$ cat config.mk
export PLATFORM = ihp-sg13g2
export DESIGN_NAME = env_scaler_flat
export DESIGN_NICKNAME = d
export VERILOG_FILES = /design/src/rtl/env_scaler_if.sv /design/src/rtl/env_scaler.sv /design/src/flat_wrapper.sv
export SDC_FILE = /design/constraint.sdc
export NUM_CORES = 1
export LEC_CHECK = 0
export ABC_AREA = 0
export BUFFER_PORTS_ARGS = -buffer_cell sg13g2_buf_2
export CORE_ASPECT_RATIO = 0.7
export CORE_MARGIN = 20
export CORE_UTILIZATION = 63
export CTS_BUF_LIST = sg13g2_buf_8 sg13g2_buf_16
export CTS_CLUSTER_DIAMETER = 30
export DETAILED_ROUTE_END_ITERATION = 12
export HOLD_SLACK_MARGIN = 0.08
export PLACE_DENSITY = 0.82
export REMOVE_ABC_BUFFERS = 1
export SYNTH_ARGS = -nofsm -noshare
export SYNTH_HDL_FRONTEND = slang
export SYNTH_SLANG_ARGS = --single-unit
export TNS_END_PERCENT = 5
$ cat constraint.sdc
create_clock -name clk_i -period 2.82 [get_ports clk_i]
set_input_delay 0.282 -clock clk_i [delete_from_list [all_inputs] [get_ports clk_i]]
set_output_delay 0.282 -clock clk_i [all_outputs]
set_load 0.005 [all_outputs]
$ cat src/rtl/env_scaler_if.sv
// Handshake and result bundle between the envelope generator, env_scaler and the filter/mixer.
interface env_scaler_if #(
   parameter int WAVE_W = 12,
   parameter int ENV_W  = 8
);
   logic              start_i;
   logic [1:0]        voice_idx_i;
   logic [WAVE_W-1:0] wave_i;
   logic [ENV_W-1:0]  env_i;
   logic              busy_o;
   logic              ready_o;
   logic [WAVE_W-1:0] product_o;
   logic [WAVE_W-1:0] voice0_o;
   logic [WAVE_W-1:0] voice1_o;
   logic [WAVE_W-1:0] voice2_o;

   modport master (
      output start_i, voice_idx_i, wave_i, env_i,
      input  busy_o, ready_o, product_o, voice0_o, voice1_o, voice2_o
   );

   modport slave (
      input  start_i, voice_idx_i, wave_i, env_i,
      output busy_o, ready_o, product_o, voice0_o, voice1_o, voice2_o
   );
endinterface

$ cat src/rtl/env_scaler.sv
// Serial shift-add multiplier scaling an offset-binary waveform sample by an unsigned envelope level.
// Keeps the latest signed result per voice for the downstream filter/mixer.
module env_scaler #(
   parameter int WAVE_W = 12,
   parameter int ENV_W  = 8
) (
   input  logic         clk_i,
   input  logic         rst_ni,
   env_scaler_if.slave  bus
);
   localparam int ACC_W = WAVE_W + ENV_W;
   localparam int CNT_W = $clog2(ENV_W) + 1;

   typedef enum logic [1:0] {IDLE, RUN, DONE} state_t;

   state_t            state_q, state_d;
   logic [ACC_W-1:0]  a_q, a_d;
   logic [ENV_W-1:0]  b_q, b_d;
   logic [ACC_W-1:0]  acc_q, acc_d;
   logic [CNT_W-1:0]  cnt_q, cnt_d;
   logic [1:0]        idx_q, idx_d;
   logic              ready_q, ready_d;
   logic [WAVE_W-1:0] product_q, product_d;
   logic [WAVE_W-1:0] voice0_q, voice0_d;
   logic [WAVE_W-1:0] voice1_q, voice1_d;
   logic [WAVE_W-1:0] voice2_q, voice2_d;
   logic [ACC_W-1:0]  acc_sum;

   always_ff @(posedge clk_i or negedge rst_ni) begin
      if (!rst_ni) begin
         state_q   <= IDLE;
         a_q       <= '0;
         b_q       <= '0;
         acc_q     <= '0;
         cnt_q     <= '0;
         idx_q     <= '0;
         ready_q   <= 1'b0;
         product_q <= '0;
         voice0_q  <= '0;
         voice1_q  <= '0;
         voice2_q  <= '0;
      end else begin
         state_q   <= state_d;
         a_q       <= a_d;
         b_q       <= b_d;
         acc_q     <= acc_d;
         cnt_q     <= cnt_d;
         idx_q     <= idx_d;
         ready_q   <= ready_d;
         product_q <= product_d;
         voice0_q  <= voice0_d;
         voice1_q  <= voice1_d;
         voice2_q  <= voice2_d;
      end
   end

   // The final iteration's partial product must be included in the result written on RUN->DONE.
   assign acc_sum = acc_q + (b_q[0] ? a_q : '0);

   always_comb begin
      state_d   = state_q;
      a_d       = a_q;
      b_d       = b_q;
      acc_d     = acc_q;
      cnt_d     = cnt_q;
      idx_d     = idx_q;
      ready_d   = 1'b0;
      product_d = product_q;
      voice0_d  = voice0_q;
      voice1_d  = voice1_q;
      voice2_d  = voice2_q;

      case (state_q)
         IDLE: begin
            if (bus.start_i) begin
               state_d = RUN;
               a_d     = {{ENV_W{~bus.wave_i[WAVE_W-1]}}, ~bus.wave_i[WAVE_W-1],
                          bus.wave_i[WAVE_W-2:0]};
               b_d     = bus.env_i;
               acc_d   = '0;
               cnt_d   = '0;
               idx_d   = bus.voice_idx_i;
            end
         end
         RUN: begin
            acc_d = acc_sum;
            a_d   = a_q << 1;
            b_d   = b_q >> 1;
            cnt_d = cnt_q + CNT_W'(1);
            if (cnt_q == CNT_W'(ENV_W - 1)) begin
               state_d   = DONE;
               ready_d   = 1'b1;
               product_d = acc_sum[ACC_W-1:ENV_W];
               case (idx_q)
                  2'd0:    voice0_d = acc_sum[ACC_W-1:ENV_W];
                  2'd1:    voice1_d = acc_sum[ACC_W-1:ENV_W];
                  2'd2:    voice2_d = acc_sum[ACC_W-1:ENV_W];
                  default: ;
               endcase
            end
         end
         DONE:    state_d = IDLE;
         default: state_d = IDLE;
      endcase
   end

   assign bus.busy_o    = (state_q != IDLE);
   assign bus.ready_o   = ready_q;
   assign bus.product_o = product_q;
   assign bus.voice0_o  = voice0_q;
   assign bus.voice1_o  = voice1_q;
   assign bus.voice2_o  = voice2_q;
endmodule

$ cat src/flat_wrapper.sv
// flat-port wrapper written by rule: the top's interface ports become plain ports
module env_scaler_flat 
#(
   parameter int WAVE_W = 12,
   parameter int ENV_W  = 8
)
  (clk_i, rst_ni, bus_start_i, bus_voice_idx_i, bus_wave_i, bus_env_i, bus_busy_o, bus_ready_o, bus_product_o, bus_voice0_o, bus_voice1_o, bus_voice2_o);
  env_scaler_if #(.WAVE_W(WAVE_W), .ENV_W(ENV_W)) bus_i ();
  input  logic clk_i;
  input  logic rst_ni;
  input wire logic [$bits(bus_i.start_i)-1:0] bus_start_i;
  input wire logic [$bits(bus_i.voice_idx_i)-1:0] bus_voice_idx_i;
  input wire logic [$bits(bus_i.wave_i)-1:0] bus_wave_i;
  input wire logic [$bits(bus_i.env_i)-1:0] bus_env_i;
  output wire logic [$bits(bus_i.busy_o)-1:0] bus_busy_o;
  output wire logic [$bits(bus_i.ready_o)-1:0] bus_ready_o;
  output wire logic [$bits(bus_i.product_o)-1:0] bus_product_o;
  output wire logic [$bits(bus_i.voice0_o)-1:0] bus_voice0_o;
  output wire logic [$bits(bus_i.voice1_o)-1:0] bus_voice1_o;
  output wire logic [$bits(bus_i.voice2_o)-1:0] bus_voice2_o;
  assign bus_i.start_i = bus_start_i;
  assign bus_i.voice_idx_i = bus_voice_idx_i;
  assign bus_i.wave_i = bus_wave_i;
  assign bus_i.env_i = bus_env_i;
  assign bus_busy_o = bus_i.busy_o;
  assign bus_ready_o = bus_i.ready_o;
  assign bus_product_o = bus_i.product_o;
  assign bus_voice0_o = bus_i.voice0_o;
  assign bus_voice1_o = bus_i.voice1_o;
  assign bus_voice2_o = bus_i.voice2_o;
  env_scaler #(.WAVE_W(WAVE_W), .ENV_W(ENV_W)) u_core (.clk_i(clk_i), .rst_ni(rst_ni), .bus(bus_i));
endmodule
$ cat ihp-sg13g2_excerpts/config.mk
# Excerpt of ihp-sg13g2/config.mk
# The design's config.mk overrides what is set with ?=.
export DONT_USE_CELLS += \
sg13g2_lgcp_1 \
sg13g2_sighold \
sg13g2_slgcp_1 \
sg13g2_dfrbp_2
export IO_PLACER_V ?= Metal2
export IO_PLACER_H ?= Metal3
export MIN_ROUTING_LAYER    ?= Metal2
export MAX_ROUTING_LAYER    ?= Metal5
$ cat ihp-sg13g2_excerpts/tech.lef
# Excerpt of ihp-sg13g2/lef/sg13g2_tech.lef
LAYER Metal1
  TYPE ROUTING ;
  DIRECTION HORIZONTAL ;
  PITCH 0.42 ;
  WIDTH 0.16 ;
END Metal1
LAYER Metal2
  TYPE ROUTING ;
  DIRECTION VERTICAL ;
  PITCH 0.48 ;
  WIDTH 0.20 ;
END Metal2
LAYER Metal3
  TYPE ROUTING ;
  DIRECTION HORIZONTAL ;
  PITCH 0.42 ;
  WIDTH 0.20 ;
END Metal3
LAYER Metal4
  TYPE ROUTING ;
  DIRECTION VERTICAL ;
  PITCH 0.48 ;
  WIDTH 0.20 ;
END Metal4
LAYER Metal5
  TYPE ROUTING ;
  DIRECTION HORIZONTAL ;
  PITCH 0.42 ;
  WIDTH 0.20 ;
END Metal5
# Excerpt of ihp-sg13g2/lef/sg13g2_stdcell.lef
SITE CoreSite
  CLASS CORE ;
  SIZE 0.48 BY 3.78 ;
END CoreSite
$ cat ihp-sg13g2_excerpts/setRC.tcl
# Excerpt of ihp-sg13g2/setRC.tcl
# Resistance in kohm and capacitance in pF, per um of wire. Final timing uses extracted values instead.
set_layer_rc -layer Metal2 -resistance 2.53519E-03 -capacitance 1.69121E-04
set_layer_rc -layer Metal3 -resistance 1.54329E-03 -capacitance 1.82832E-04
set_layer_rc -layer Metal4 -resistance 6.31424E-04 -capacitance 1.66454E-04
set_layer_rc -layer Metal5 -resistance 6.84051E-04 -capacitance 8.57431E-05
set_wire_rc -signal -resistance 2.07259E-03 -capacitance 1.73072E-04
set_wire_rc -clock -resistance 2.48603E-03 -capacitance 1.44812E-04
$ cat ihp-sg13g2_excerpts/cells.lib
/* Excerpt of the cell library that the flow read, with its values unchanged. Cells: for some kinds
   of gate, the type with the most total area after synthesis of the first run. Some cells of the
   worst setup path after layout of the first run are included. Some of that path's arcs have their
   delay table, with only the index points near the path's slews and loads. Of an arc's conditions,
   only those that set its delay on the path are kept. Further tables are examples, with their first
   few index points only. Everything else is left out. */
/* ihp-sg13g2/lib/sg13g2_stdcell_typ_1p20V_25C.lib */
library (sg13g2_stdcell_typ_1p20V_25C) {
  delay_model : table_lookup;
  capacitive_load_unit (1,pf);
  leakage_power_unit : "1pW";
  time_unit : "1ns";
  voltage_unit : "1V";
  nom_temperature : 25;
  nom_voltage : 1.2;
  operating_conditions (sg13g2_stdcell_typ_1p20V_25C) {
    process : 1;
    temperature : 25;
    voltage : 1.2;
  }
  power_lut_template (POWER_7x7ds1) {
    variable_1 : input_transition_time;
    variable_2 : total_output_net_capacitance;
  }
  lu_table_template (TIMING_DELAY_7x7ds1) {
    variable_1 : input_net_transition;
    variable_2 : total_output_net_capacitance;
  }
  power_lut_template (passive_POWER_7x1ds1) {
    variable_1 : input_transition_time;
  }
  cell (sg13g2_a21o_1) {
    area : 12.7008;
    pin (X) {
      direction : "output";
      function : "((A1*A2)+B1)";
      timing () {
        related_pin : "B1";
        timing_sense : positive_unate;
        timing_type : combinational;
        when : "(A1 * !A2)";
        cell_fall (TIMING_DELAY_7x7ds1) {
          index_1 ("0.0186, 0.0966");
          index_2 ("0.001, 0.0234");
          values ( \
            "0.0901402, 0.154753", \
            "0.12255, 0.187535" \
          );
        }
      }
    }
    pin (A1) {
      direction : "input";
      capacitance : 0.00271758;
    }
    pin (A2) {
      direction : "input";
      capacitance : 0.00280734;
    }
    pin (B1) {
      direction : "input";
      capacitance : 0.00263163;
    }
  }
  cell (sg13g2_and2_1) {
    area : 9.072;
    pin (X) {
      direction : "output";
      function : "(A*B)";
      timing () {
        related_pin : "B";
        timing_sense : positive_unate;
        timing_type : combinational;
        cell_rise (TIMING_DELAY_7x7ds1) {
          index_1 ("0.174, 0.3294");
          index_2 ("0.001, 0.0234, 0.039");
          values ( \
            "0.12286, 0.19369, 0.237393", \
            "0.153264, 0.226618, 0.270243" \
          );
        }
      }
    }
    pin (A) {
      direction : "input";
      capacitance : 0.00254256;
    }
    pin (B) {
      direction : "input";
      capacitance : 0.00253612;
    }
  }
  cell (sg13g2_buf_1) {
    area : 7.2576;
    pin (X) {
      direction : "output";
      function : "A";
      timing () {
        related_pin : "A";
        timing_sense : positive_unate;
        timing_type : combinational;
        cell_rise (TIMING_DELAY_7x7ds1) {
          index_1 ("0.0186, 0.0966, 0.174");
          index_2 ("0.0234, 0.039, 0.0648");
          values ( \
            "0.115315, 0.158891, 0.230819", \
            "0.149228, 0.192875, 0.26469", \
            "0.170779, 0.214343, 0.286279" \
          );
        }
      }
    }
    pin (A) {
      direction : "input";
      capacitance : 0.00226339;
    }
  }
  cell (sg13g2_dfrbpq_1) {
    area : 48.9888;
    cell_leakage_power : 510.516;
    pin (Q) {
      direction : "output";
      function : "IQ";
      timing () {
        related_pin : "CLK";
        timing_sense : non_unate;
        timing_type : rising_edge;
        cell_rise (TIMING_DELAY_7x7ds1) {
          index_1 ("0.0186, 0.0966, 0.174");
          index_2 ("0.001, 0.0234");
          values ( \
            "0.156312, 0.221556", \
            "0.193883, 0.259702", \
            "0.219552, 0.28525" \
          );
        }
      }
    }
    pin (CLK) {
      direction : "input";
      capacitance : 0.00276968;
      internal_power () {
        rise_power (passive_POWER_7x1ds1) {
          index_1 ("0.0186, 0.0966, 0.174");
          values ( \
            "0.0110468, 0.0106605, 0.0106869" \
          );
        }
      }
    }
    pin (D) {
      direction : "input";
      capacitance : 0.00141962;
    }
    pin (RESET_B) {
      direction : "input";
      capacitance : 0.00508666;
    }
    ff (IQ,IQN) {
      clear : "RESET_B'";
      clocked_on : "CLK";
      next_state : "D";
    }
  }
  cell (sg13g2_nand2_1) {
    area : 7.2576;
    cell_leakage_power : 81.2456;
    pin (Y) {
      direction : "output";
      function : "!(A*B)";
    }
    pin (A) {
      direction : "input";
      capacitance : 0.00288593;
    }
    pin (B) {
      direction : "input";
      capacitance : 0.00297812;
    }
  }
  cell (sg13g2_nand4_1) {
    area : 10.8864;
    pin (Y) {
      direction : "output";
      function : "!(A*B*C*D)";
      timing () {
        related_pin : "C";
        timing_sense : negative_unate;
        timing_type : combinational;
        cell_fall (TIMING_DELAY_7x7ds1) {
          index_1 ("0.0966, 0.174");
          index_2 ("0.001, 0.0234, 0.039");
          values ( \
            "0.10484, 0.287102, 0.410026", \
            "0.122763, 0.31317, 0.436788" \
          );
        }
      }
    }
    pin (A) {
      direction : "input";
      capacitance : 0.00287103;
    }
    pin (B) {
      direction : "input";
      capacitance : 0.00301034;
    }
    pin (C) {
      direction : "input";
      capacitance : 0.00302907;
    }
    pin (D) {
      direction : "input";
      capacitance : 0.00299934;
    }
  }
  cell (sg13g2_nor2_1) {
    area : 7.2576;
    cell_leakage_power : 82.9235;
    pin (Y) {
      direction : "output";
      function : "!(A+B)";
    }
    pin (A) {
      direction : "input";
      capacitance : 0.00304068;
    }
    pin (B) {
      direction : "input";
      capacitance : 0.00291906;
    }
  }
  cell (sg13g2_o21ai_1) {
    area : 9.072;
    cell_leakage_power : 126.64;
    pin (Y) {
      direction : "output";
      function : "!((A1+A2)*B1)";
      internal_power () {
        related_pin : "B1";
        rise_power (POWER_7x7ds1) {
          index_1 ("0.0186, 0.0966, 0.174");
          index_2 ("0.001, 0.0234");
          values ( \
            "0.00172614, 0.00224959", \
            "0.00156982, 0.00200902", \
            "0.00172095, 0.00186158" \
          );
        }
      }
    }
    pin (A1) {
      direction : "input";
      capacitance : 0.00337155;
    }
    pin (A2) {
      direction : "input";
      capacitance : 0.0033406;
    }
    pin (B1) {
      direction : "input";
      capacitance : 0.00320963;
    }
  }
  cell (sg13g2_or3_1) {
    area : 12.7008;
    pin (X) {
      direction : "output";
      function : "(A+B+C)";
      timing () {
        related_pin : "C";
        timing_sense : positive_unate;
        timing_type : combinational;
        cell_rise (TIMING_DELAY_7x7ds1) {
          index_1 ("0.0966, 0.174, 0.3294");
          index_2 ("0.001, 0.0234");
          values ( \
            "0.0926472, 0.159668", \
            "0.11542, 0.183625", \
            "0.147481, 0.219189" \
          );
        }
      }
    }
    pin (A) {
      direction : "input";
      capacitance : 0.00259423;
    }
    pin (B) {
      direction : "input";
      capacitance : 0.00252763;
    }
    pin (C) {
      direction : "input";
      capacitance : 0.00240308;
    }
  }
}
Cells and area after synthesis of the first run, for the excerpt's cell types.
Instances and area: dfrbpq_1 (count 105, area 5143.8 µm²); o21ai_1 (count 102, area 925.3 µm²); nand2_1 (count 118, area 856.4 µm²); nor2_1 (count 58, area 420.9 µm²); a21o_1 (count 25, area 317.5 µm²); buf_1 (count 38, area 275.8 µm²); and2_1 (count 28, area 254.0 µm²); nand4_1 (count 18, area 196.0 µm²); or3_1 (count 13, area 165.1 µm²); other types (29) (count 301, area 3635.0 µm²); total (count 806, area 12189.9 µm²).

Worst setup path after layout of the first run, arc by arc. With extracted wires. A load is pins plus wire; the timer also models wire resistance, so a delay can differ from the table's value at that load.

Kind: reg2reg. Clock arrival at the launching flip-flop: 0.2963 ns.

Arcs: dfrbpq_1 (timing arc CLK to Q, edge in and out rise to rise, input wire delay 0.0000 ns, slew at the input 0.0300 ns, fanout 5, output load 0.0213 pF, cell delay 0.2210 ns, arrival at the output 0.5173 ns); buf_1 (timing arc A to X, edge in and out rise to rise, input wire delay 0.0002 ns, slew at the input 0.0937 ns, fanout 6, output load 0.0254 pF, cell delay 0.1535 ns, arrival at the output 0.6710 ns); buf_1 (timing arc A to X, edge in and out rise to rise, input wire delay 0.0003 ns, slew at the input 0.1099 ns, fanout 8, output load 0.0307 pF, cell delay 0.1732 ns, arrival at the output 0.8444 ns); buf_1 (timing arc A to X, edge in and out rise to rise, input wire delay 0.0004 ns, slew at the input 0.1312 ns, fanout 8, output load 0.0339 pF, cell delay 0.1880 ns, arrival at the output 1.0329 ns); a21oi_1 (timing arc B1 to Y, edge in and out rise to fall, input wire delay 0.0003 ns, slew at the input 0.1442 ns, fanout 1, output load 0.0052 pF, cell delay 0.0681 ns, arrival at the output 1.1014 ns); a21o_1 (timing arc B1 to X, edge in and out fall to fall, input wire delay 0.0000 ns, slew at the input 0.0602 ns, fanout 1, output load 0.0039 pF, cell delay 0.1158 ns, arrival at the output 1.2172 ns); a221oi_1 (timing arc C1 to Y, edge in and out fall to rise, input wire delay 0.0000 ns, slew at the input 0.0300 ns, fanout 2, output load 0.0112 pF, cell delay 0.1416 ns, arrival at the output 1.3588 ns); and2_1 (timing arc B to X, edge in and out rise to rise, input wire delay 0.0002 ns, slew at the input 0.2029 ns, fanout 2, output load 0.0072 pF, cell delay 0.1482 ns, arrival at the output 1.5072 ns); a22oi_1 (timing arc A2 to Y, edge in and out rise to fall, input wire delay 0.0000 ns, slew at the input 0.0450 ns, fanout 4, output load 0.0202 pF, cell delay 0.1419 ns, arrival at the output 1.6492 ns); a221oi_1 (timing arc B2 to Y, edge in and out fall to rise, input wire delay 0.0004 ns, slew at the input 0.1557 ns, fanout 3, output load 0.0200 pF, cell delay 0.3267 ns, arrival at the output 1.9763 ns); or3_1 (timing arc C to X, edge in and out rise to rise, input wire delay 0.0004 ns, slew at the input 0.3082 ns, fanout 5, output load 0.0226 pF, cell delay 0.2115 ns, arrival at the output 2.1882 ns); nand4_1 (timing arc C to Y, edge in and out rise to fall, input wire delay 0.0003 ns, slew at the input 0.1019 ns, fanout 1, output load 0.0047 pF, cell delay 0.1362 ns, arrival at the output 2.3247 ns); a22oi_1 (timing arc A2 to Y, edge in and out fall to rise, input wire delay 0.0000 ns, slew at the input 0.1069 ns, fanout 1, output load 0.0023 pF, cell delay 0.1017 ns, arrival at the output 2.4265 ns).

Arrival: 2.4265 ns. Data required time: 2.9877 ns. Slack: 0.5612 ns.

==> results of run 1 <==
[routing by layer]
layer   up-vias  global-route usage, %  routed length (um)
Metal4        3                 0.3538                1336
Metal1     3083                      -                   -
Metal2     2865                  25.35               12120
Metal5        -                      0                  32
Metal3      288                  16.18               10870
[per-stage QoR]
stage	hold WS (ns)	utilization [%]	std cells
after floorplan	0.2616	-	728
after global placement	0.2709	65.73	885
after detailed placement	0.2747	65.73	885
after CTS	0.1256	69.91	909
after global routing	0.1142	69.91	909
final	0.1479	69.91	909
[layout by cell type (no fill, tap or decap), types with 4 or more instances in the layout]
master,instances
buf_1,83
a21oi_1,43
buf_2,74
dfrbpq_1,105
a21o_1,25
nand3_1,32
xor2_1,5
nand2_1,118
nor2b_1,7
nand4_1,18
or4_1,10
or3_1,13
nand2b_1,12
a22oi_1,27
inv_1,34
or2_1,4
nor3_1,17
a221oi_1,19
nor2_1,58
buf_16,16
xnor2_1,19
o21ai_1,102
mux2_1,17
nor4_1,4
and2_1,28
[cell type report]
class,instances,area share (%)
Sequential cell,105,39.07
Multi-Input combinational cell,593,44.00
Clock inverter,7,0.2894
Clock buffer,17,5.691
Timing Repair Buffer,157,9.673
Inverter,30,1.282
[flip-flops by register name, indices dropped and copies added, names as in the netlist]
signal,flops
u_core.a_q,20
u_core.acc_q,20
u_core.bus.product_o,12
u_core.bus.voice0_o,12
u_core.bus.voice1_o,12
u_core.bus.voice2_o,12
u_core.b_q,8
u_core.cnt_q,4
u_core.idx_q,2
u_core.state_q,2
u_core.bus.ready_o,1
[critical path, stage by stage, from the launching register on]
cell	delay, ns
dfrbpq_1	0.22
buf_1	0.15
buf_1	0.17
buf_1	0.19
a21oi_1	0.07
a21o_1	0.12
a221oi_1	0.14
and2_1	0.15
a22oi_1	0.14
a221oi_1	0.33
or3_1	0.21
nand4_1	0.14
a22oi_1	0.10
[synth_stat cells]
| master | instances | area, um2 |
|---|---|---|
| buf_16 | 6 | 272.2 |
| xor2_1 | 5 | 72.58 |
| nand2_1 | 118 | 856.4 |
| o21ai_1 | 102 | 925.3 |
| or3_1 | 13 | 165.1 |
| and4_2 | 1 | 16.33 |
| nor3_1 | 17 | 154.2 |
| and3_1 | 1 | 12.70 |
| nand2b_1 | 12 | 108.9 |
| nor2_1 | 58 | 420.9 |
| buf_2 | 12 | 108.9 |
| a21oi_1 | 43 | 390.1 |
| a21o_1 | 25 | 317.5 |
| nor3_2 | 1 | 16.33 |
| inv_1 | 27 | 147.0 |
| buf_4 | 10 | 145.2 |
| buf_8 | 12 | 283.0 |
| and2_1 | 28 | 254.0 |
| a221oi_1 | 19 | 275.8 |
| nand2b_2 | 1 | 14.52 |
| nand3_1 | 32 | 290.3 |
| a22oi_1 | 27 | 292.9 |
| nand3b_1 | 3 | 38.10 |
| or4_1 | 10 | 145.2 |
| inv_2 | 3 | 21.77 |
| or2_2 | 2 | 21.77 |
| nor4_1 | 4 | 43.55 |
| nand4_1 | 18 | 196.0 |
| mux2_1 | 17 | 308.4 |
| nor2b_1 | 7 | 63.50 |
| and4_1 | 2 | 29.03 |
| nand2_2 | 2 | 21.77 |
| or3_2 | 1 | 14.52 |
| or2_1 | 4 | 36.29 |
| a21oi_2 | 1 | 14.52 |
| dfrbpq_1 | 105 | 5144 |
| buf_1 | 38 | 275.8 |
| xnor2_1 | 19 | 275.8 |
[worst max path at each step]
| stage | end | slack [ns] | cells after the start |
|---|---|---|---|
| floorplan | u_core.bus.voice1_o[5]$_DFFE_PN0P_ | 0.31 | 8 |
| global placement | u_core.acc_q[18]$_DFFE_PN0P_ | 0.77 | 12 |
| detailed placement | u_core.acc_q[18]$_DFFE_PN0P_ | 0.64 | 12 |
| CTS | u_core.acc_q[18]$_DFFE_PN0P_ | 0.62 | 12 |
| global route | u_core.bus.voice2_o[11]$_DFFE_PN0P_ | 0.46 | 12 |
| finish | u_core.acc_q[18]$_DFFE_PN0P_ | 0.56 | 12 |
[cell families (layout without fill, tap and decap cells)]
logic type	count (synthesis)	after routing	share of synthesized area, %
AND/OR/NAND/NOR	335	335	23.95
AO/OA/AOI/OAI	217	217	18.18
buffers and inverters	108	211	10.29
flip-flops	105	105	42.20
XOR/XNOR	24	24	2.858
multiplexers	17	17	2.530
[where the power goes]
group,switching (W),internal (W)
clock,0.000442,0.000857
sequential,0.000377,0.00288
combinational,0.00140,0.000945
==> summary.md, run 1 <==
| Metric | Value |
|---|---|
| Status | `finished, violations left` |
| Failing checks | `fanout limit` |
| Initial antenna violation count | `0` |
| Fin crit share | `80.10%` |
| Via-to-Cell Ratio | `6.864` |
| CP Launch Point | `u_core.b_q[0]$_DFFE_PN0P_` |
| CP Max Fanout | `8` |
| Cell area after synthesis | `0.01219 mm2` |
| Worst path required time | `approximately 3 ns` |
| Routed wire length | `24,360 um` |
| Max clock buf depth | `2` |
| Flops & latches, synth | `about 110` |
| CTS sink cnt | `about 110` |
| Post-DP Area | `0.01238 mm2` |
| Global route overflow | `0` |
| Synth Instances | `~810` |
| Setup TNS | `0 ns` |
| IO buf count | `74` |
| Static Leak | `437.8 nW` |
| Worst Path Arrival | `roughly 2.4 ns` |
| Routability cong. | `slightly above 0.5` |
| Detailed-placement wirelength estimate | `18,680 um` |
| Final Critical Period | `2.259 ns` |
| Initial DRC count | `577` |
| DRC errors left | `0` |
| Seq/Total Area, Yosys | `42.20%` |
| Die Width | `206.3 um` |
| Area Growth Syn to Fin | `8.007%` |
| CTS resizes | `0` |
| RSZ-0062 raised after global routing | `false` |
| Multi-input logic area | `slightly below 0.006 mm2` |
| Hold_sp | `bus_voice_idx_i[0]` |
| Skew-Pair Late Insertion Delay | `0.30 ns` |
| Total CTS buffers | `17` |
| Power density cells | `around 520 mW/mm2` |
| I/O Pins | `75` |
| Post-route clock skew | `0.009475 ns` |
| Largest net degree at the start of global routing | `17` |
| Std-Cell Core Area | `0.01883 mm2` |
| Worst setup SP type | `register` |
| Design Area, Final | `roughly 0.013 mm2` |
| Clock Pin Slew Worst Setup and Hold Paths | `0.03 ns` |
| Cts hold-fix bufs | `0` |
| CTS Root Cell | `buf_8` |
| Layout cell share with drive strength beyond 1 | `11.33%` |
| CTS tree | `built` |
| Net count reported at finish | `about 930` |
| CTS H-tree lvls | `4` |
| Initial Utilization | `64.73%` |
| Pre-CTS setup slack | `0.6409 ns` |
| Syn_area_per_cell | `roughly 15 um2` |
| Reg2reg start | `u_core.b_q[0]$_DFFE_PN0P_` |
| TAP cells | `0` |
| Fin. Hold Viols | `0` |
| Max-fanout violation count | `1` |
| Diode count | `0` |
| Worst hold path class | `in2reg` |
| R2R depth | `12` |
| FF/Latch Area | `0.005144 mm2` |
| DIE HEIGHT | `156.4 um` |
| DR vias | `6,239` |
| Max-cap violations | `0` |
| Worst setup EP type | `register` |
| Final setup fails | `0` |
| Slew Limit Fails | `0` |
| All-Layer GR Usage | `10.18%` |
| Rows | `30` |
| Hold Path Stages | `3` |
| 1st-pass router iterations | `4` |
| # Post-CTS Setup Buffers | `0` |
| Total power | `between 0.006 and 0.007 W` |
| YS warnings | `1` |
| VDD IR-drop max | `9309 uV` |
| Global-route wire length before repair | `roughly 39,000 um` |
| DR WL/cell | `26.80 um` |
| R2r setup slk | `0.56 ns` |
| Distinct cells, synth | `38` |
| Relative slew slack | `73.32%` |
| Worst slew pin tran | `0.6689 ns` |
| Fill count | `~890` |
| Fmax | `442.7 MHz` |
| WS Path Type | `reg2reg` |
| ANT nets after route | `0` |
| Fin worst setup slack | `0.5612 ns` |
| RR Endpoint | `u_core.acc_q[18]$_DFFE_PN0P_` |
| Die Area | `0.03226 mm2` |
| Vias in the first global route | `6,033` |
| Endpoint, Worst Hold | `u_core.idx_q[0]$_DFFE_PN0P_` |
Power figures use the tool's default switching activity.
==> inputs of run 2 (changes only) <==
Settings changed: CORE_UTILIZATION 63 to 60, PLACE_DENSITY 0.82 to 0.79.
Clock period 2.82 ns to 2.2 ns, I/O delays scaled along.
==> summary.md, run 2 (synthesis gave the netlist of run 1 again) <==
| Metric | Value |
|---|---|
| R2r setup slk | `0.16 ns` |
| Routed wire length | `24,070 um` |
| Max-cap violations | `0` |
| Endpoint, Worst Hold | `u_core.a_q[0]$_DFFE_PN0P_` |
| Diode count | `0` |
| Pre-CTS setup slack | `0.1839 ns` |
| Std-Cell Core Area | `0.01927 mm2` |
| Rows | `30` |
| GR Util Metal2 | `23.84%` |
| Metal3 Use GR | `15.28%` |
| Die Width | `about 210 um` |
| Fmax | `between 400 and 500 MHz` |
| Detailed-placement wirelength estimate | `roughly 19,000 um` |
| Hold Path Stages | `3` |
| DIE HEIGHT | `around 160 um` |
| Vias in the first global route | `5,962` |
| GR Layer Usage Metal4 | `0.05245%` |
| Power density cells | `665.5 mW/mm2` |
| Global route overflow | `0` |
| Worst setup SP type | `register` |
| Max-fanout violation count | `1` |
| DRC errors left | `0` |
| Fin crit share | `between 90% and 100%` |
| Sw Pwr | `0.002811 W` |
| Via-to-Cell Ratio | `6.680` |
| TAP cells | `0` |
| Clock power frac | `18.8%` |
| Most used routing layer | `Metal2` |
| Biggest regs | `u_core.a_q (20), u_core.acc_q (20)` |
| 1st-pass router iterations | `4` |
| I/O Pins | `75` |
| Fin. Hold Viols | `0` |
| Area Growth Syn to Fin | `8.736%` |
| Pint | `between 0.006 and 0.007 W` |
| RSZ-0062 raised after global routing | `false` |
| CTS H-tree lvls | `4` |
| Net count reported at finish | `approximately 940` |
| Initial antenna violation count | `0` |
| Comb pwr share | `33.9%` |
| Post-route clock skew | `between 0.006 and 0.007 ns` |
| Initial Utilization | `63.27%` |
| Total CTS buffers | `17` |
| Sequential Power Share | `47.3%` |
| Reg2reg start | `u_core.a_q[8]$_DFFE_PN0P_` |
| R2R depth | `10` |
| Status | `finished, violations left` |
| RR Endpoint | `u_core.bus.voice1_o[11]$_DFFE_PN0P_` |
| Final Critical Period | `2.038 ns` |
| Initial DRC count | `336` |
| CTS tree | `built` |
| Worst setup EP type | `register` |
| VDD IR-drop max | `11,900 uV` |
| Commonest non-fill, non-tap cell in the layout | `nand2_1` |
| Global-route wire length before repair | `38,430 um` |
| WS Path Type | `reg2reg` |
| DR vias | `between 6,000 and 7,000` |
| Largest net degree at the start of global routing | `17` |
| Hold_ws | `around 0.11 ns` |
| Die Area | `0.03350 mm2` |
| Worst hold path class | `in2reg` |
| Relative slew slack | `77.67%` |
| Slew Limit Fails | `0` |
| Max clock buf depth | `2` |
| Skew-Pair Late Insertion Delay | `0.30 ns` |
| Fin worst setup slack | `0.1616 ns` |
| Layout cell share with drive strength beyond 1 | `11.64%` |
| Sw frac | `31.86%` |
| CTS sink cnt | `~110` |
| CP Max Fanout | `7` |
| CTS Root Cell | `buf_8` |
| Worst path required time | `2.37 ns` |
| ANT nets after route | `0` |
| IO buf count | `74` |
| Worst Path Arrival | `2.21 ns` |
| Most frequent cells in the layout | `nand2_1 (118), dfrbpq_1 (105), o21ai_1 (102)` |
| Fill count | `947` |
| DR WL/cell | `26.19 um` |
| Failing checks | `fanout limit` |
| Clock Pin Slew Worst Setup and Hold Paths | `~0.03 ns` |
| Final setup fails | `0` |
| Routability cong. | `0.5082` |
| All-Layer GR Usage | `under 10%` |
| Hold_sp | `bus_wave_i[0]` |
| Worst slew pin tran | `between 0.5 and 0.6 ns` |
| Static Leak | `455.4 nW` |
run 2: changes by cell type in the layout (fill, tap and decap cells not counted):
| cell | before | now |
|---|---|---|
| buf_1 | 83 | 88 |
| dlygate4sd3_1 | 0 | 1 |
| buf_2 | 74 | 78 |
run 2: per-layer routing:
metal	share of wire (%)	up-vias	wire length (um)
Metal1	-	3109	-
Metal2	51	2805	12240
Metal3	45	223	10820
Metal4	4.2	2	999
Metal5	0.025	-	6
run 2: layout make-up:
type,count,area (um2),area share (%)
clock buffers,17,749.3,5.653
clock inverters,7,38.10,0.2874
inverters,30,168.7,1.273
multi-input cells,593,5793,43.70
flip-flops and latches,105,5144,38.80
repair buffers,167,1363,10.28
run 2: timing repair:
item	in CTS	in global routing
hold buffers	1	0
setup endpoints to repair	0	5
setup buffers	0	1
gates resized for setup	0	0
endpoints found under the hold margin	1	0
run 2: worst max-delay path by stage:
stage,cells after the start,end,slack (ns),from
after detailed placement,11,u_core.bus.voice2_o[8]$_DFFE_PN0P_,0.18,u_core.b_q[0]$_DFFE_PN0P_
after CTS,10,u_core.bus.voice1_o[10]$_DFFE_PN0P_,0.13,u_core.a_q[8]$_DFFE_PN0P_
after floorplan,8,u_core.bus.voice1_o[5]$_DFFE_PN0P_,-0.31,u_core.state_q[0]$_DFFE_PN0P_
after global placement,11,u_core.bus.voice0_o[8]$_DFFE_PN0P_,0.28,u_core.b_q[0]$_DFFE_PN0P_
after global routing,10,u_core.bus.voice1_o[11]$_DFFE_PN0P_,0.004,u_core.a_q[8]$_DFFE_PN0P_
final,10,u_core.bus.voice1_o[11]$_DFFE_PN0P_,0.16,u_core.a_q[8]$_DFFE_PN0P_
run 2: power groups by stage:
stage,sequential (W),combinational [W],clock (W)
3_5_place_dp,0.00418,0.00295,0
6_report,0.00417,0.00299,0.00166
4_1_cts,0.00416,0.00298,0.00168
2_1_floorplan,0.00417,0.00184,0
5_1_grt,0.00424,0.00331,0.00175
3_3_place_gp,0.00415,0.00281,0
run 2: metrics by stage:
step | area [um2] | total power, W | util [%] | setup TNS, ns | std cells
after floorplan | 11110 | 0.006013 | - | -3.809 | 728
after global placement | 12440 | 0.006965 | 64.58 | 0 | 893
after detailed placement | 12440 | 0.007134 | 64.58 | 0 | 893
after CTS | 13250 | 0.008821 | 68.75 | 0 | 918
after global routing | 13260 | 0.009304 | 68.79 | 0 | 919
final | 13260 | 0.008822 | 68.79 | 0 | 919
run 2: critical path, cell delays in order, from the launching register on:
cell and delay, ns:
dfrbpq_1 0.24, buf_1 0.17, nor2_1 0.08, a221oi_1 0.23, nor2b_1 0.12, o21ai_1 0.17, a22oi_1 0.19, a221oi_1 0.37
buf_1 0.19, a221oi_1 0.09, nand2b_1 0.08
